<file path="src/rtl/dq_lane_burst.sv">
// Burst sequencer for one DDR3 byte lane: serializes BL8 writes into 4-beat PHY words,
// gathers two 4-beat PHY captures into a 64-bit read burst, and controls DCI termination.
//
// state  | meaning
// IDLE   | lane tristated, termination off, ready for either command
// W_PRE  | write preamble, driver enabled, data zero
// W_D0   | write beats 0-3 on din
// W_D1   | write beats 4-7 on din
// W_POST | write post-amble; a new write here continues without preamble
// R_WAIT | counting down the programmed read latency, termination on
// R_CAP0 | capturing beats 0-3 from dout
// R_CAP1 | capturing beats 4-7 from dout, then publishing rd_data
module dq_lane_burst #(
  parameter int DQ_WIDTH = 8,
  parameter int LAT_BITS = 5
) (
  input  logic                    clk_div,
  input  logic                    rst_n,
  input  logic                    wr_start,
  input  logic [8*DQ_WIDTH-1:0]   wr_data,
  output logic                    wr_ready,
  input  logic                    rd_start,
  input  logic [LAT_BITS-1:0]     rd_lat,
  output logic                    rd_ready,
  output logic [8*DQ_WIDTH-1:0]   rd_data,
  output logic                    rd_valid,
  output logic [4*DQ_WIDTH-1:0]   din,
  output logic [4*DQ_WIDTH-1:0]   tin,
  input  logic [4*DQ_WIDTH-1:0]   dout,
  output logic                    dci_disable,
  output logic                    cmd_err
);

  localparam int BW = 8 * DQ_WIDTH;
  localparam int NW = 4 * DQ_WIDTH;

  typedef enum logic [2:0] {
    IDLE, W_PRE, W_D0, W_D1, W_POST, R_WAIT, R_CAP0, R_CAP1
  } state_t;

  state_t              state_q, state_d;
  logic [BW-1:0]       wdat_q, wdat_d;
  logic [BW-1:0]       rd_data_q, rd_data_d;
  logic [NW-1:0]       cap_lo_q, cap_lo_d;
  logic [LAT_BITS-1:0] cnt_q, cnt_d;
  logic [NW-1:0]       din_q, din_d;
  logic [NW-1:0]       tin_q, tin_d;
  logic                dci_q, dci_d;
  logic                rd_valid_q, rd_valid_d;
  logic                cmd_err_q, cmd_err_d;
  logic                wr_ready_q, wr_ready_d;
  logic                rd_ready_q, rd_ready_d;
  logic                wr_ok, rd_ok;

  // Beat-major (k*DQ_WIDTH+i) to PHY bit-slice-major (4i+k) ordering, and back.
  function automatic logic [NW-1:0] to_phy(input logic [NW-1:0] beats);
    logic [NW-1:0] r;
    r = '0;
    for (int i = 0; i < DQ_WIDTH; i++)
      for (int k = 0; k < 4; k++)
        r[4*i+k] = beats[k*DQ_WIDTH+i];
    return r;
  endfunction

  function automatic logic [NW-1:0] from_phy(input logic [NW-1:0] p);
    logic [NW-1:0] r;
    r = '0;
    for (int i = 0; i < DQ_WIDTH; i++)
      for (int k = 0; k < 4; k++)
        r[k*DQ_WIDTH+i] = p[4*i+k];
    return r;
  endfunction

  always_comb begin
    state_d    = state_q;
    wdat_d     = wdat_q;
    rd_data_d  = rd_data_q;
    cap_lo_d   = cap_lo_q;
    cnt_d      = cnt_q;
    rd_valid_d = 1'b0;

    wr_ok     = wr_start && (state_q == IDLE || state_q == W_POST);
    rd_ok     = rd_start && (state_q == IDLE) && !wr_start;
    cmd_err_d = (wr_start && !wr_ok) || (rd_start && !rd_ok);

    case (state_q)
      IDLE: begin
        if (wr_ok) begin
          wdat_d  = wr_data;
          state_d = W_PRE;
        end else if (rd_ok) begin
          cnt_d   = rd_lat;
          state_d = R_WAIT;
        end
      end
      W_PRE:  state_d = W_D0;
      W_D0:   state_d = W_D1;
      W_D1:   state_d = W_POST;
      W_POST: begin
        if (wr_ok) begin
          wdat_d  = wr_data;
          state_d = W_D0;
        end else begin
          state_d = IDLE;
        end
      end
      R_WAIT: begin
        if (cnt_q == '0) state_d = R_CAP0;
        else             cnt_d   = cnt_q - 1'b1;
      end
      R_CAP0: begin
        cap_lo_d = from_phy(dout);
        state_d  = R_CAP1;
      end
      R_CAP1: begin
        rd_data_d  = {from_phy(dout), cap_lo_q};
        rd_valid_d = 1'b1;
        state_d    = IDLE;
      end
      default: state_d = IDLE;
    endcase

    // Outputs are registered, so they are derived from the state being entered.
    din_d = '0;
    tin_d = '1;
    case (state_d)
      W_PRE, W_POST: tin_d = '0;
      W_D0: begin
        tin_d = '0;
        din_d = to_phy(wdat_d[NW-1:0]);
      end
      W_D1: begin
        tin_d = '0;
        din_d = to_phy(wdat_d[BW-1:NW]);
      end
      default: ;
    endcase
    dci_d      = !(state_d inside {R_WAIT, R_CAP0, R_CAP1});
    wr_ready_d = (state_d == IDLE) || (state_d == W_POST);
    rd_ready_d = (state_d == IDLE);
  end

  always_ff @(posedge clk_div) begin
    if (!rst_n) begin
      state_q    <= IDLE;
      wdat_q     <= '0;
      rd_data_q  <= '0;
      cap_lo_q   <= '0;
      cnt_q      <= '0;
      din_q      <= '0;
      tin_q      <= '1;
      dci_q      <= 1'b1;
      rd_valid_q <= 1'b0;
      cmd_err_q  <= 1'b0;
      wr_ready_q <= 1'b1;
      rd_ready_q <= 1'b1;
    end else begin
      state_q    <= state_d;
      wdat_q     <= wdat_d;
      rd_data_q  <= rd_data_d;
      cap_lo_q   <= cap_lo_d;
      cnt_q      <= cnt_d;
      din_q      <= din_d;
      tin_q      <= tin_d;
      dci_q      <= dci_d;
      rd_valid_q <= rd_valid_d;
      cmd_err_q  <= cmd_err_d;
      wr_ready_q <= wr_ready_d;
      rd_ready_q <= rd_ready_d;
    end
  end

  assign din         = din_q;
  assign tin         = tin_q;
  assign dci_disable = dci_q;
  assign rd_data     = rd_data_q;
  assign rd_valid    = rd_valid_q;
  assign cmd_err     = cmd_err_q;
  assign wr_ready    = wr_ready_q;
  assign rd_ready    = rd_ready_q;

endmodule

</file>
<file path="config.mk">
export PLATFORM = asap7
export DESIGN_NAME = dq_lane_burst
export DESIGN_NICKNAME = d
export VERILOG_FILES = /design/src/rtl/dq_lane_burst.sv
export SDC_FILE = /design/constraint.sdc
export NUM_CORES = 1
export LEC_CHECK = 0
export ABC_CLOCK_PERIOD_IN_PS = 240
export BUFFER_PORTS_ARGS = -buffer_cell BUFx2_ASAP7_75t_R
export CORE_UTILIZATION = 45
export CORNER = BC
export DETAILED_ROUTE_END_ITERATION = 10
export PLACE_DENSITY = 0.66
export SLEW_MARGIN = 20
export SYNTH_ARGS = -nofsm -noshare
export SYNTH_HDL_FRONTEND = slang
export SYNTH_SLANG_ARGS = --single-unit
</file>
<file path="constraint.sdc">
# times in ps, capacitances in fF
create_clock -name clk_div -period 240 [get_ports clk_div]
set_input_delay 24 -clock clk_div [delete_from_list [all_inputs] [get_ports clk_div]]
set_output_delay 24 -clock clk_div [all_outputs]
set_load 0.5 [all_outputs]
</file>
==> out/summary.json, run 1 <==
{
  "floorplan": {
    "die_area_um2": 361,
    "initial_utilization": 0.459,
    "fp.coreArea_um2": 284,
    "chipHeight_um": 19.0,
    "ios": 238,
    "die_width_um": 19.0,
    "fp-row-count": 62
  },
  "routing": {
    "m4_length_um": 225,
    "drt_drc_violations_left": 0,
    "routed-wl-m3_um": 1450,
    "maxUsedRoutingLayer": "M5",
    "drt_pass1_iterations": 4,
    "routedLengthm2_um": 1190,
    "routedWlPerCell_um": 1.88,
    "ant_nets": 0,
    "detailroute.via_count": 10500,
    "route.detailed.vias_per_inst": 6.52,
    "detail_route.iter0.violations": 344,
    "detail_route.wirelength_um": 3020
  },
  "timing": {
    "min_period_over_period": 0.966,
    "setup_failing_eps_final": 0,
    "slew_at_the_pin_closest_to_its_max_slew_limit_ps": 131,
    "period_minus_slack_ps": 232,
    "maxClockFrequency_ghz": 4.31,
    "slew-limit-headroom": 0.589,
    "finClkSkew_ps": 4.62,
    "timing.final.max_slew_violations": 0,
    "unrepaired_setup_endpoints_after_global_routing": "false",
    "post_route_setup_tns_ps": 0,
    "final_hold_viols": 0
  },
  "run": {
    "max_cap_violations": 0
  },
  "layout": {
    "final_cell_mix": "BUFx2_ASAP7_75t_R (524), DFFHQNx1_ASAP7_75t_R (205), OA211x2_ASAP7_75t_R (196)",
    "nets_final": 1570,
    "layout.core_utilization": 0.603,
    "multi_input_comb_area_um2": 51.9,
    "final_layout_size_suffix_gt1_frac": 0.568,
    "fillers": 1472,
    "final_common_cell": "BUFx2_ASAP7_75t_R",
    "area_growth_syn_to_layout_pct": 31.5,
    "ff_latch_area_um2": 60.1,
    "n_antenna_cell": 0
  },
  "critical_path": {
    "worst_ep_required_time_ps": 301,
    "startpoint_class_of_the_critical_path": "flop",
    "cp_slowest_stage_delay_ps": 71,
    "critical_path_peak_fanout": 29,
    "crit_slowest_cell": "DFFHQNx1_ASAP7_75t_R",
    "crit_type": "flop to flop",
    "end_kind": "flop",
    "critical_path.cell_chain": "INVx1 -> OR3x2 -> BUFx6f -> NAND2x1 -> OA211x2 -> BUFx2",
    "timing.critical_path.arrival_ps": 293
  },
  "clock_network": {
    "worstSkewPairLatency_ps": 70,
    "cts_tree": "done",
    "cts.path.max_buffers": 3,
    "clkSinkCount": 206,
    "post_cts_resized": 0,
    "clock_tree.htree_level_count": 1,
    "cts.reportedPaths.clkPinSlew_ps": 12,
    "root_buffer": "BUFx4_ASAP7_75t_R",
    "cts_inserted_buffers": 25
  },
  "logic_synthesis": {
    "seq_area_frac_synth": 0.461,
    "netlist-cell-type-count": 35,
    "synth_seq_cells": 206,
    "postSynthAreaPerCell_um2": 0.129,
    "synthesis.area_um2": 130,
    "synthesis.instances": 1007,
    "yosysWarnings": 1,
    "postSynthNetCount": 1112
  },
  "grt": {
    "grtUsageTotal": 0.0975,
    "grt_pass1_wl_um": 4710,
    "grt_max_degree": 93,
    "overall_overflow_remaining_after_global_route": 0,
    "via_count_of_the_first_global_routing_pass": 9924
  },
  "placed_design": {
    "post_detailed_placement_half_perimeter_wirelength_um": 1880,
    "routability_congestion_estimate": 0.535,
    "numPortBuffers": 237
  },
  "outcome": {
    "run_status": "complete, no violations"
  },
  "power": {
    "p_sw_mw": 0.875,
    "power_frac_comb": 0.210,
    "peakVddDrop_mv": 7.26,
    "cellPowerDensity_nw_per_um2": 19800,
    "sw_frac": 0.258,
    "total_leakage_power_nw": 111,
    "power.sequential.fraction": 0.440,
    "intPower_mw": 2.51,
    "power_share_of_the_clock_group": 0.350
  },
  "min_path": {
    "hold_crit_path_type": "input pin to flop"
  }
}
-- sequential cells by signal (all words and copies together) (netlist names) --
name,flops
state_q,3
dci_disable,1
wdat_q,64
cmd_err,1
cnt_q,5
cap_lo_q,32
rd_ready,1
wr_ready,1
din,32
tin,1
rd_valid,1
rd_data,64
-- timing repair --
item / CTS / global route
setup buffers: 0 / 0
hold endpoints to repair: 137 / 19
hold buffers: 265 / 20
-- cell families after synthesis --
| logic type | count (synthesis) | synth area share |
|---|---|---|
| XOR/XNOR | 1 | 0.00134 |
| AND/OR/NAND/NOR | 251 | 0.174 |
| flip-flops | 206 | 0.461 |
| AO/OA/AOI/OAI | 255 | 0.221 |
| buffers and inverters | 294 | 0.142 |
-- cell usage after synthesis, drive strengths merged --
master	n	share of area
DFFHQN	206	0.46
AO32	6	0.0054
OR2	2	0.0013
OR3	3	0.0021
INV	177	0.060
AO22	1	0.0010
AND3	1	0.00067
AOI221	1	0.0016
AND2	37	0.025
AO21	40	0.027
OR4	2	0.0017
OA21	5	0.0039
AOI21	1	0.00090
OA31	1	0.0017
NOR2	37	0.025
NAND3	1	0.0012
AO221	1	0.0011
BUF	117	0.082
NAND2	133	0.090
AOI22	1	0.0011
AOI211	1	0.0013
AND5	2	0.0018
XNOR2	1	0.0013
AND4	33	0.026
OA211	196	0.18
OAI21	1	0.00090
-- area by class of cell --
type | count | share of cell area
multi-input combinational | 507 | 0.303
clock inverter | 2 | 0.000851
timing repair buffer | 548 | 0.239
inverter | 177 | 0.0455
tap | 124 | 0.0211
clock buffer | 43 | 0.0394
sequential | 206 | 0.351
-- final timing paths --
check	startpoint	endpoint	slack, ps	cells past startpoint
max	state_q[0]$_SDFF_PN0_	cap_lo_q[18]$_SDFFE_PN0P_	8	6
min	wr_data[7]	wdat_q[7]$_SDFF_PN0_	4	5
min reg2reg	cnt_q[4]$_SDFFE_PN0P_	cnt_q[4]$_SDFFE_PN0P_	46	1
max reg2reg	state_q[0]$_SDFF_PN0_	cap_lo_q[18]$_SDFFE_PN0P_	8	6
-- critical path, delay by kind of cell, from the launching register on --
kind	cells	cell delay, ps
compound gates	1	21
simple gates	2	55
buf+inv	3	61
flops	1	71
-- layer usage --
layer / global-route usage / up-vias
M1: - / 4208
M2: 0.222 / 5525
M3: 0.199 / 568
M4: 0.0235 / 169
M5: 0.0309 / 0
M6: 0 / 0
M7: 0 / -
-- through the flow --
step           total power [mW]  cells  worst slack [ps]  hold WS (ps)  cell area [µm²]
2_1_floorplan              2.03   1007              64.1          35.1              130
3_3_place_gp               2.12   1277              18.5          45.2              144
3_5_place_dp               2.12   1277              14.8          44.7              144
4_1_cts                    3.39   1587              15.2         -10.3              170
5_1_grt                    3.48   1607             0.256        0.0304              171
6_report                   3.39   1607              8.17          3.72              171
-- power groups by stage --
| stage | logic [mW] | registers (mW) | clock network (mW) |
|---|---|---|---|
| after global placement | 0.584 | 1.53 | 0 |
| after global routing | 0.743 | 1.49 | 1.24 |
| after floorplan | 0.518 | 1.52 | 0 |
| final | 0.710 | 1.49 | 1.19 |
| after CTS | 0.697 | 1.49 | 1.20 |
| after detailed placement | 0.588 | 1.53 | 0 |
Power figures use the tool's default switching activity.
==> run 2: changes to the inputs <==
- ABC_CLOCK_PERIOD_IN_PS: 240 -> 195
- CELL_PAD_IN_SITES_DETAIL_PLACEMENT: default -> 0
- CELL_PAD_IN_SITES_GLOBAL_PLACEMENT: default -> 1
- CORE_UTILIZATION: 45 -> 38
- PLACE_DENSITY: 0.66 -> 0.73
- clock period: 240 -> 195 ps (I/O delays scaled with it)
==> run 2 against run 1 <==
  * Cell count is 4.9% higher
  * Critical endpoint is now din[5]$_SDFF_PN0_
  * Core utilization is 8.0 points lower
  * Clock skew is 0.28 ps higher
  * Clock-buffer cell count is 3 higher
  * Hold slack better by 0.44 ps
  * Worst setup slack worse by 3.0 ps
  * Global-route usage is 1.2 points lower
  * Sequential share of layout area is 1.3 points lower
  * Via count is 1.8% higher
  * Combinational power is 34% higher
  * Register-to-register slack worse by 3 ps
==> out/summary.json, run 2 (synthesis results as in run 1) <==
{
  "outcome": {
    "run_status": "complete, no violations"
  },
  "layout": {
    "n_antenna_cell": {"value": 0, "change": "unchanged"},
    "nets_final": {"value": 1637, "change": "+4.3%"},
    "final_cell_mix": "BUFx2_ASAP7_75t_R (574), DFFHQNx1_ASAP7_75t_R (205), OA211x2_ASAP7_75t_R (196)",
    "final_common_cell": "BUFx2_ASAP7_75t_R",
    "final_layout_size_suffix_gt1_frac": {"value": 0.588, "change": "+0.0206"},
    "area_growth_syn_to_layout_pct": 36.3,
    "layout.core_utilization": {"value": 0.524, "change": "-0.0796"},
    "fillers": {"value": 1768, "change": "+20%"}
  },
  "routing": {
    "routed-wl-m3": {"value": 1500, "unit": "µm", "change": "+3.7%"},
    "detail_route.wirelength": {"value": 3150, "unit": "µm", "change": "+4.3%"},
    "detail_route.iter0.violations": {"value": 227, "change": "-34%"},
    "routedWlPerCell": {"value": 1.87, "unit": "µm", "change": "-0.58%"},
    "route.detailed.vias_per_inst": {"value": 6.32, "change": "-3.0%"},
    "m4_length": {"value": 268, "unit": "µm", "change": "+19%"},
    "detailroute.via_count": {"value": 10700, "change": "+1.8%"},
    "routedLengthm2": {"value": 1220, "unit": "µm", "change": "+2.9%"},
    "ant_nets": {"value": 0, "change": "unchanged"},
    "drt_drc_violations_left": {"value": 0, "change": "unchanged"},
    "drt_pass1_iterations": {"value": 4, "change": "unchanged"}
  },
  "placed_design": {
    "routability_congestion_estimate": {"value": 0.545, "change": "+1.9%"},
    "dp_worst_setup_slack": {"value": 2.71, "unit": "ps", "change": "-12.1 ps"},
    "post_detailed_placement_half_perimeter_wirelength": {"value": 2020, "unit": "µm", "change": "+7.2%"},
    "numPortBuffers": {"value": 237, "change": "unchanged"}
  },
  "critical_path": {
    "setup.worst_path.end": "din[5]$_SDFF_PN0_",
    "crit_type": "flop to flop",
    "critical_path.cell_chain": "BUFx6f -> OR2x2 -> OA31x2 -> OA211x2 -> BUFx3 -> OA211x2",
    "crit_slowest_cell": "DFFHQNx2_ASAP7_75t_R",
    "startpoint_class_of_the_critical_path": "flop",
    "timing.critical_path.arrival": {"value": 257, "unit": "ps", "change": "-36 ps"},
    "crit_path_start": "state_q[1]$_SDFF_PN0_",
    "r2r_setup_slack": {"value": 5, "unit": "ps", "change": "-3 ps"},
    "critPathMostFrequentCell": "OA211x2_ASAP7_75t_R",
    "worst_r2r_startpoint": "state_q[1]$_SDFF_PN0_",
    "number_of_cell_instances_on_the_worst_register_to_register_path": {"value": 6, "change": "unchanged"},
    "worst_ep_required_time": {"value": 262, "unit": "ps", "change": "-39 ps"},
    "r2r-end": "din[5]$_SDFF_PN0_",
    "critical_path_peak_fanout": {"value": 10, "change": "-66%"},
    "end_kind": "flop",
    "cp_slowest_stage_delay": {"value": 49, "unit": "ps", "change": "-22 ps"}
  },
  "grt": {
    "via_count_of_the_first_global_routing_pass": {"value": 10000, "change": "+0.89%"},
    "grtUsageTotal": {"value": 0.0858, "change": "-0.0118"},
    "overall_overflow_remaining_after_global_route": {"value": 0, "change": "unchanged"},
    "grt_max_degree": {"value": 86, "change": "-7.5%"},
    "grt_pass1_wl": {"value": 4750, "unit": "µm", "change": "+0.87%"}
  },
  "floorplan": {
    "chipHeight": {"value": 20.5, "unit": "µm", "change": "+7.9%"},
    "ios": {"value": 238, "change": "unchanged"},
    "initial_utilization": {"value": 0.384, "change": "-0.0747"},
    "die_area": {"value": 421, "unit": "µm²", "change": "+16%"},
    "die_width": {"value": 20.5, "unit": "µm", "change": "+7.9%"},
    "fp.coreArea": {"value": 339, "unit": "µm²", "change": "+19%"},
    "fp-row-count": {"value": 68, "change": "+9.7%"}
  },
  "power": {
    "cellPowerDensity": {"value": 24100, "unit": "nW/µm²", "change": "+22%"},
    "peakVddDrop": {"value": 6.35, "unit": "mV", "change": "-13%"},
    "total_leakage_power": {"value": 116, "unit": "nW", "change": "+3.9%"}
  },
  "clock_network": {
    "cts_inserted_buffers": {"value": 26, "change": "+4.0%"},
    "clock_tree.htree_level_count": {"value": 1, "change": "unchanged"},
    "root_buffer": "BUFx4_ASAP7_75t_R",
    "cts.path.max_buffers": {"value": 3, "change": "unchanged"},
    "cts.reportedPaths.clkPinSlew": {"value": 12, "unit": "ps", "change": "about the same"},
    "clkSinkCount": {"value": 206, "change": "unchanged"},
    "worstSkewPairLatency": {"value": 73, "unit": "ps", "change": "+2 ps"},
    "cts_tree": "done"
  },
  "run": {
    "max_cap_violations": {"value": 0, "change": "unchanged"}
  },
  "timing": {
    "setup_failing_eps_final": {"value": 0, "change": "unchanged"},
    "slew-limit-headroom": {"value": 0.578, "change": "-0.0112"},
    "finClkSkew": {"value": 4.90, "unit": "ps", "change": "+0.282 ps"},
    "maxClockFrequency": {"value": 5.27, "unit": "GHz", "change": "+22%"},
    "slew_at_the_pin_closest_to_its_max_slew_limit": {"value": 135, "unit": "ps", "change": "+3.59 ps"},
    "min_period_over_period": {"value": 0.973, "change": "+0.00749"},
    "unrepaired_setup_endpoints_after_global_routing": "false",
    "timing.final.max_slew_violations": {"value": 0, "change": "unchanged"},
    "post_route_setup_tns": {"value": 0, "unit": "ps", "change": "unchanged"},
    "holdWs": {"value": 4.15, "unit": "ps", "change": "+0.436 ps"},
    "final_hold_viols": {"value": 0, "change": "unchanged"},
    "period_minus_slack": {"value": 190, "unit": "ps", "change": "-42.0 ps"},
    "fin_ws": {"value": 5.18, "unit": "ps", "change": "-2.99 ps"}
  },
  "min_path": {
    "hold_crit_path_type": "input pin to flop"
  }
}
-- run 2: cell types whose count changed in the layout (fill, tap and decap cells not counted), sizes merged --
cell	change
BUF	+69
INV	-2
-- run 2: critical path: cells and delay by family (launching register included) --
kind / cells / cell delay, ps
AO/OA/AOI/OAI: 3 / 77
buffers and inverters: 2 / 39
flip-flops: 1 / 49
AND/OR/NAND/NOR: 1 / 17
-- run 2: stage by stage --
| step | instance area, µm² | power [mW] | instances |
|---|---|---|---|
| 2_1_floorplan | 130 | 2.50 | 1007 |
| 3_3_place_gp | 146 | 2.67 | 1310 |
| 3_5_place_dp | 146 | 2.67 | 1310 |
| 4_1_cts | 173 | 4.27 | 1628 |
| 5_1_grt | 178 | 4.40 | 1686 |
| 6_report | 178 | 4.28 | 1686 |
-- run 2: final cells by class --
cell class                 instances  area, µm²  share of cell area
multi-input combinational        507       51.9               0.292
tap                              136       3.97              0.0223
timing repair buffer             614       46.6               0.263
clock buffer                      46       7.14              0.0402
inverter                         177       7.83              0.0441
sequential                       206       60.1               0.338
-- run 2: per-layer routing --
layer	share of wire	vias up	GRT usage
M1	-	4342	-
M5	0.050	0	0.0241
M2	0.39	5583	0.196
M7	0	-	0
M6	0	0	0
M4	0.085	176	0.0248
M3	0.48	553	0.173
-- run 2: worst min-delay path by stage --
| stage | slack [ps] | to | depth (start not counted) | startpoint |
|---|---|---|---|---|
| 2_1_floorplan | 31 | cap_lo_q[0]$_SDFFE_PN0P_ | 1 | dout[0] |
| 3_3_place_gp | 42 | wdat_q[37]$_SDFF_PN0_ | 2 | wr_data[37] |
| 3_5_place_dp | 42 | wdat_q[46]$_SDFF_PN0_ | 2 | wr_data[46] |
| 4_1_cts | -14 | wdat_q[53]$_SDFF_PN0_ | 4 | wr_data[53] |
| 5_1_grt | 0.03 | cap_lo_q[9]$_SDFFE_PN0P_ | 5 | dout[5] |
| 6_report | 4 | rd_data[30]$_SDFFE_PN0P_ | 3 | rst_n |
-- run 2: power by group --
group | switching (mW) | internal [mW]
Combinational | 0.435 | 0.514
Clock | 0.588 | 0.918
Sequential | 0.0647 | 1.76
-- run 2: repair_timing --
item / 4_1_cts / 5_1_grt
pin swaps: 0 / 0
endpoints found under the hold margin: 138 / 38
setup endpoints to repair: 32 / 66
hold buffers: 272 / 56
setup buffers: 0 / 2
resized for setup: 1 / 5
gates cloned: 0 / 0
==> run 3: changes to the inputs <==
- PLACE_DENSITY: 0.73 -> 0.85
==> run 3 against run 2 <==
  * Core utilization shrank 1.0 points
  * Combinational power up 0.8%
  * Power down 5.5%
  * Sequential power about the same
  * Hold slack improved by 0.74 ps
  * Worst setup slack gained 0.90 ps
  * Clock power is 17% lower
  * Cell area shrank 1.9%
  * Global-route usage rose by 0.076 points
  * Sequential cell count unchanged
  * Largest cell class unchanged
  * Highest routed layer unchanged
==> out/summary.json, run 3 (synthesis results as in run 1) <==
{
  "outcome": {
    "run_status": "complete, no violations"
  },
  "critical_path": {
    "cp_slowest_stage_delay": {"value": 48, "unit": "ps", "change": "about the same"},
    "timing.critical_path.arrival": {"value": 254, "unit": "ps", "change": "-3 ps"},
    "critical_path_peak_fanout": {"value": 11, "change": "+1"},
    "critPathMostFrequentCell": "BUFx6f_ASAP7_75t_R",
    "worst_ep_required_time": {"value": 260, "unit": "ps", "change": "-2 ps"},
    "end_kind": "flop",
    "crit_type": "flop to flop",
    "critical_path.cell_chain": "BUFx6f -> NAND3x2 -> BUFx6f -> BUFx3 -> NAND2x1 -> OA211x2 -> BUFx2",
    "crit_slowest_cell": "DFFHQNx2_ASAP7_75t_R",
    "startpoint_class_of_the_critical_path": "flop"
  },
  "power": {
    "cellPowerDensity": {"value": 23200, "unit": "nW/µm²", "change": "-3.7%"},
    "power_share_of_the_clock_group": {"value": 0.312, "change": "-0.040"},
    "power.sequential.fraction": {"value": 0.451, "change": "+0.025"},
    "peakVddDrop": {"value": 6.32, "unit": "mV", "change": "-0.37%"},
    "total_leakage_power": {"value": 114, "unit": "nW", "change": "-1.4%"},
    "intPower": {"value": 2.98, "unit": "mW", "change": "-6.7%"},
    "p_sw": {"value": 1.06, "unit": "mW", "change": "-2.2%"},
    "power_frac_comb": {"value": 0.237, "change": "+0.015"},
    "sw_frac": {"value": 0.263, "change": "+0.00902"}
  },
  "grt": {
    "grt_pass1_wl": {"value": 4810, "unit": "µm", "change": "+1.4%"},
    "overall_overflow_remaining_after_global_route": {"value": 0, "change": "unchanged"},
    "via_count_of_the_first_global_routing_pass": {"value": 10300, "change": "+2.6%"},
    "grt_max_degree": {"value": 97, "change": "+13%"},
    "grtUsageTotal": {"value": 0.0865, "change": "+0.000759"}
  },
  "layout": {
    "n_antenna_cell": {"value": 0, "change": "unchanged"},
    "final_layout_size_suffix_gt1_frac": {"value": 0.576, "change": "-0.0119"},
    "nets_final": {"value": 1603, "change": "-2.1%"},
    "final_common_cell": "BUFx2_ASAP7_75t_R",
    "fillers": {"value": 1551, "change": "-12%"},
    "area_growth_syn_to_layout_pct": 33.7,
    "layout.core_utilization": {"value": 0.514, "change": "-0.0101"},
    "final_cell_mix": "BUFx2_ASAP7_75t_R (537), DFFHQNx1_ASAP7_75t_R (205), OA211x2_ASAP7_75t_R (196)",
    "ff_latch_area": {"value": 60.1, "unit": "µm²", "change": "unchanged"},
    "multi_input_comb_area": {"value": 51.9, "unit": "µm²", "change": "about the same"}
  },
  "timing": {
    "timing.final.max_slew_violations": {"value": 0, "change": "unchanged"},
    "slew-limit-headroom": {"value": 0.640, "change": "+0.0619"},
    "maxClockFrequency": {"value": 5.29, "unit": "GHz", "change": "+0.48%"},
    "finClkSkew": {"value": 4.14, "unit": "ps", "change": "-0.755 ps"},
    "min_period_over_period": {"value": 0.969, "change": "-0.00463"},
    "unrepaired_setup_endpoints_after_global_routing": "false",
    "period_minus_slack": {"value": 189, "unit": "ps", "change": "-0.903 ps"},
    "setup_failing_eps_final": {"value": 0, "change": "unchanged"},
    "final_hold_viols": {"value": 0, "change": "unchanged"},
    "post_route_setup_tns": {"value": 0, "unit": "ps", "change": "unchanged"},
    "slew_at_the_pin_closest_to_its_max_slew_limit": {"value": 115, "unit": "ps", "change": "-19.8 ps"}
  },
  "run": {
    "max_cap_violations": {"value": 0, "change": "unchanged"}
  },
  "routing": {
    "detail_route.wirelength": {"value": 3110, "unit": "µm", "change": "-1.2%"},
    "route.detailed.vias_per_inst": {"value": 6.41, "change": "+1.5%"},
    "ant_nets": {"value": 0, "change": "unchanged"},
    "detailroute.via_count": {"value": 10600, "change": "-0.84%"},
    "drt_drc_violations_left": {"value": 0, "change": "unchanged"},
    "routedLengthm2": {"value": 1110, "unit": "µm", "change": "-9.3%"},
    "routedWlPerCell": {"value": 1.89, "unit": "µm", "change": "+1.1%"},
    "detail_route.iter0.violations": {"value": 260, "change": "+15%"},
    "routed-wl-m3": {"value": 1530, "unit": "µm", "change": "+2.2%"},
    "m4_length": {"value": 301, "unit": "µm", "change": "+12%"},
    "drt_pass1_iterations": {"value": 4, "change": "unchanged"}
  },
  "clock_network": {
    "root_buffer": "BUFx4_ASAP7_75t_R",
    "worstSkewPairLatency": {"value": 70, "unit": "ps", "change": "-3 ps"},
    "cts_inserted_buffers": {"value": 25, "change": "-3.8%"},
    "clkSinkCount": {"value": 206, "change": "unchanged"},
    "cts_tree": "done",
    "clock_tree.htree_level_count": {"value": 1, "change": "unchanged"},
    "cts.reportedPaths.clkPinSlew": {"value": 13, "unit": "ps", "change": "about the same"},
    "cts.path.max_buffers": {"value": 3, "change": "unchanged"}
  },
  "floorplan": {
    "chipHeight": {"value": 20.5, "unit": "µm", "change": "unchanged"},
    "die_width": {"value": 20.5, "unit": "µm", "change": "unchanged"},
    "fp-row-count": {"value": 68, "change": "unchanged"},
    "ios": {"value": 238, "change": "unchanged"},
    "fp.coreArea": {"value": 339, "unit": "µm²", "change": "unchanged"},
    "die_area": {"value": 421, "unit": "µm²", "change": "unchanged"},
    "initial_utilization": {"value": 0.384, "change": "unchanged"}
  },
  "placed_design": {
    "numPortBuffers": {"value": 237, "change": "unchanged"},
    "routability_congestion_estimate": {"value": 0.555, "change": "+1.9%"},
    "post_detailed_placement_half_perimeter_wirelength": {"value": 1970, "unit": "µm", "change": "-2.3%"}
  },
  "min_path": {
    "hold_crit_path_type": "input pin to flop"
  }
}
## run 3: cell count changes in the layout (fill, tap and decap cells not counted), moves of 2 or more
cell | before | now
BUFx6f_ASAP7_75t_R | 16 | 25
BUFx3_ASAP7_75t_R | 31 | 25
BUFx10_ASAP7_75t_R | 2 | 0
BUFx2_ASAP7_75t_R | 574 | 537
BUFx24_ASAP7_75t_R | 2 | 0
## run 3: worst paths after layout
kind | cells after the start | start | endpoint | slack (ps)
min reg2reg | 1 | cnt_q[4]$_SDFFE_PN0P_ | cnt_q[4]$_SDFFE_PN0P_ | 46
max | 7 | state_q[1]$_SDFF_PN0_ | wdat_q[55]$_SDFF_PN0_ | 6
max reg2reg | 7 | state_q[1]$_SDFF_PN0_ | wdat_q[55]$_SDFF_PN0_ | 6
min | 5 | wr_data[57] | wdat_q[57]$_SDFF_PN0_ | 5
## run 3: repair_timing
item | CTS | global route
gates resized for setup | 1 | 3
setup endpoints to repair | 32 | 17
pin swaps | 0 | 1
hold buffers | 272 | 21
hold endpoints to repair | 138 | 17
setup buffers | 0 | 1
## run 3: per-layer routing
layer	track usage	part of all wire	vias up
M1	-	-	4269
M2	0.189	0.36	5471
M3	0.182	0.49	645
M4	0.0226	0.097	179
M5	0.0264	0.053	0
M6	0	0	0
M7	0	0	-
## run 3: power by group through the flow
stage	Sequential [mW]	Combinational, mW	Clock (mW)
finish	1.82	0.957	1.26
global route	1.83	1.00	1.33
CTS	1.82	0.938	1.28
detailed placement	1.87	0.803	0
global placement	1.87	0.798	0
floorplan	1.86	0.638	0
## run 3: cell type report
type,instances,area share
clock inverter,1,0.000419
tap,136,0.0228
multi-input combinational,507,0.298
clock buffer,39,0.0321
sequential,206,0.345
inverter,177,0.0449
timing repair buffer,581,0.257
## run 3: through the flow
stage | setup slack, ps | area (µm²) | cells | hold WS, ps | power (mW)
finish | 6.08 | 174 | 1647 | 4.89 | 4.04
global route | 2.78 | 174 | 1647 | 0.953 | 4.15
floorplan | 19.1 | 130 | 1007 | 30.6 | 2.50
global placement | 4.04 | 147 | 1313 | 41.9 | 2.67
CTS | 5.25 | 172 | 1625 | -14.1 | 4.04
detailed placement | 3.35 | 147 | 1313 | 42.0 | 2.68
## run 3: worst max-delay path, delay by kind of cell (launching register included)
kind / cells / cell delay [ps]
flops: 1 / 48
simple gates: 2 / 26
buf+inv: 4 / 77
compound gates: 1 / 26
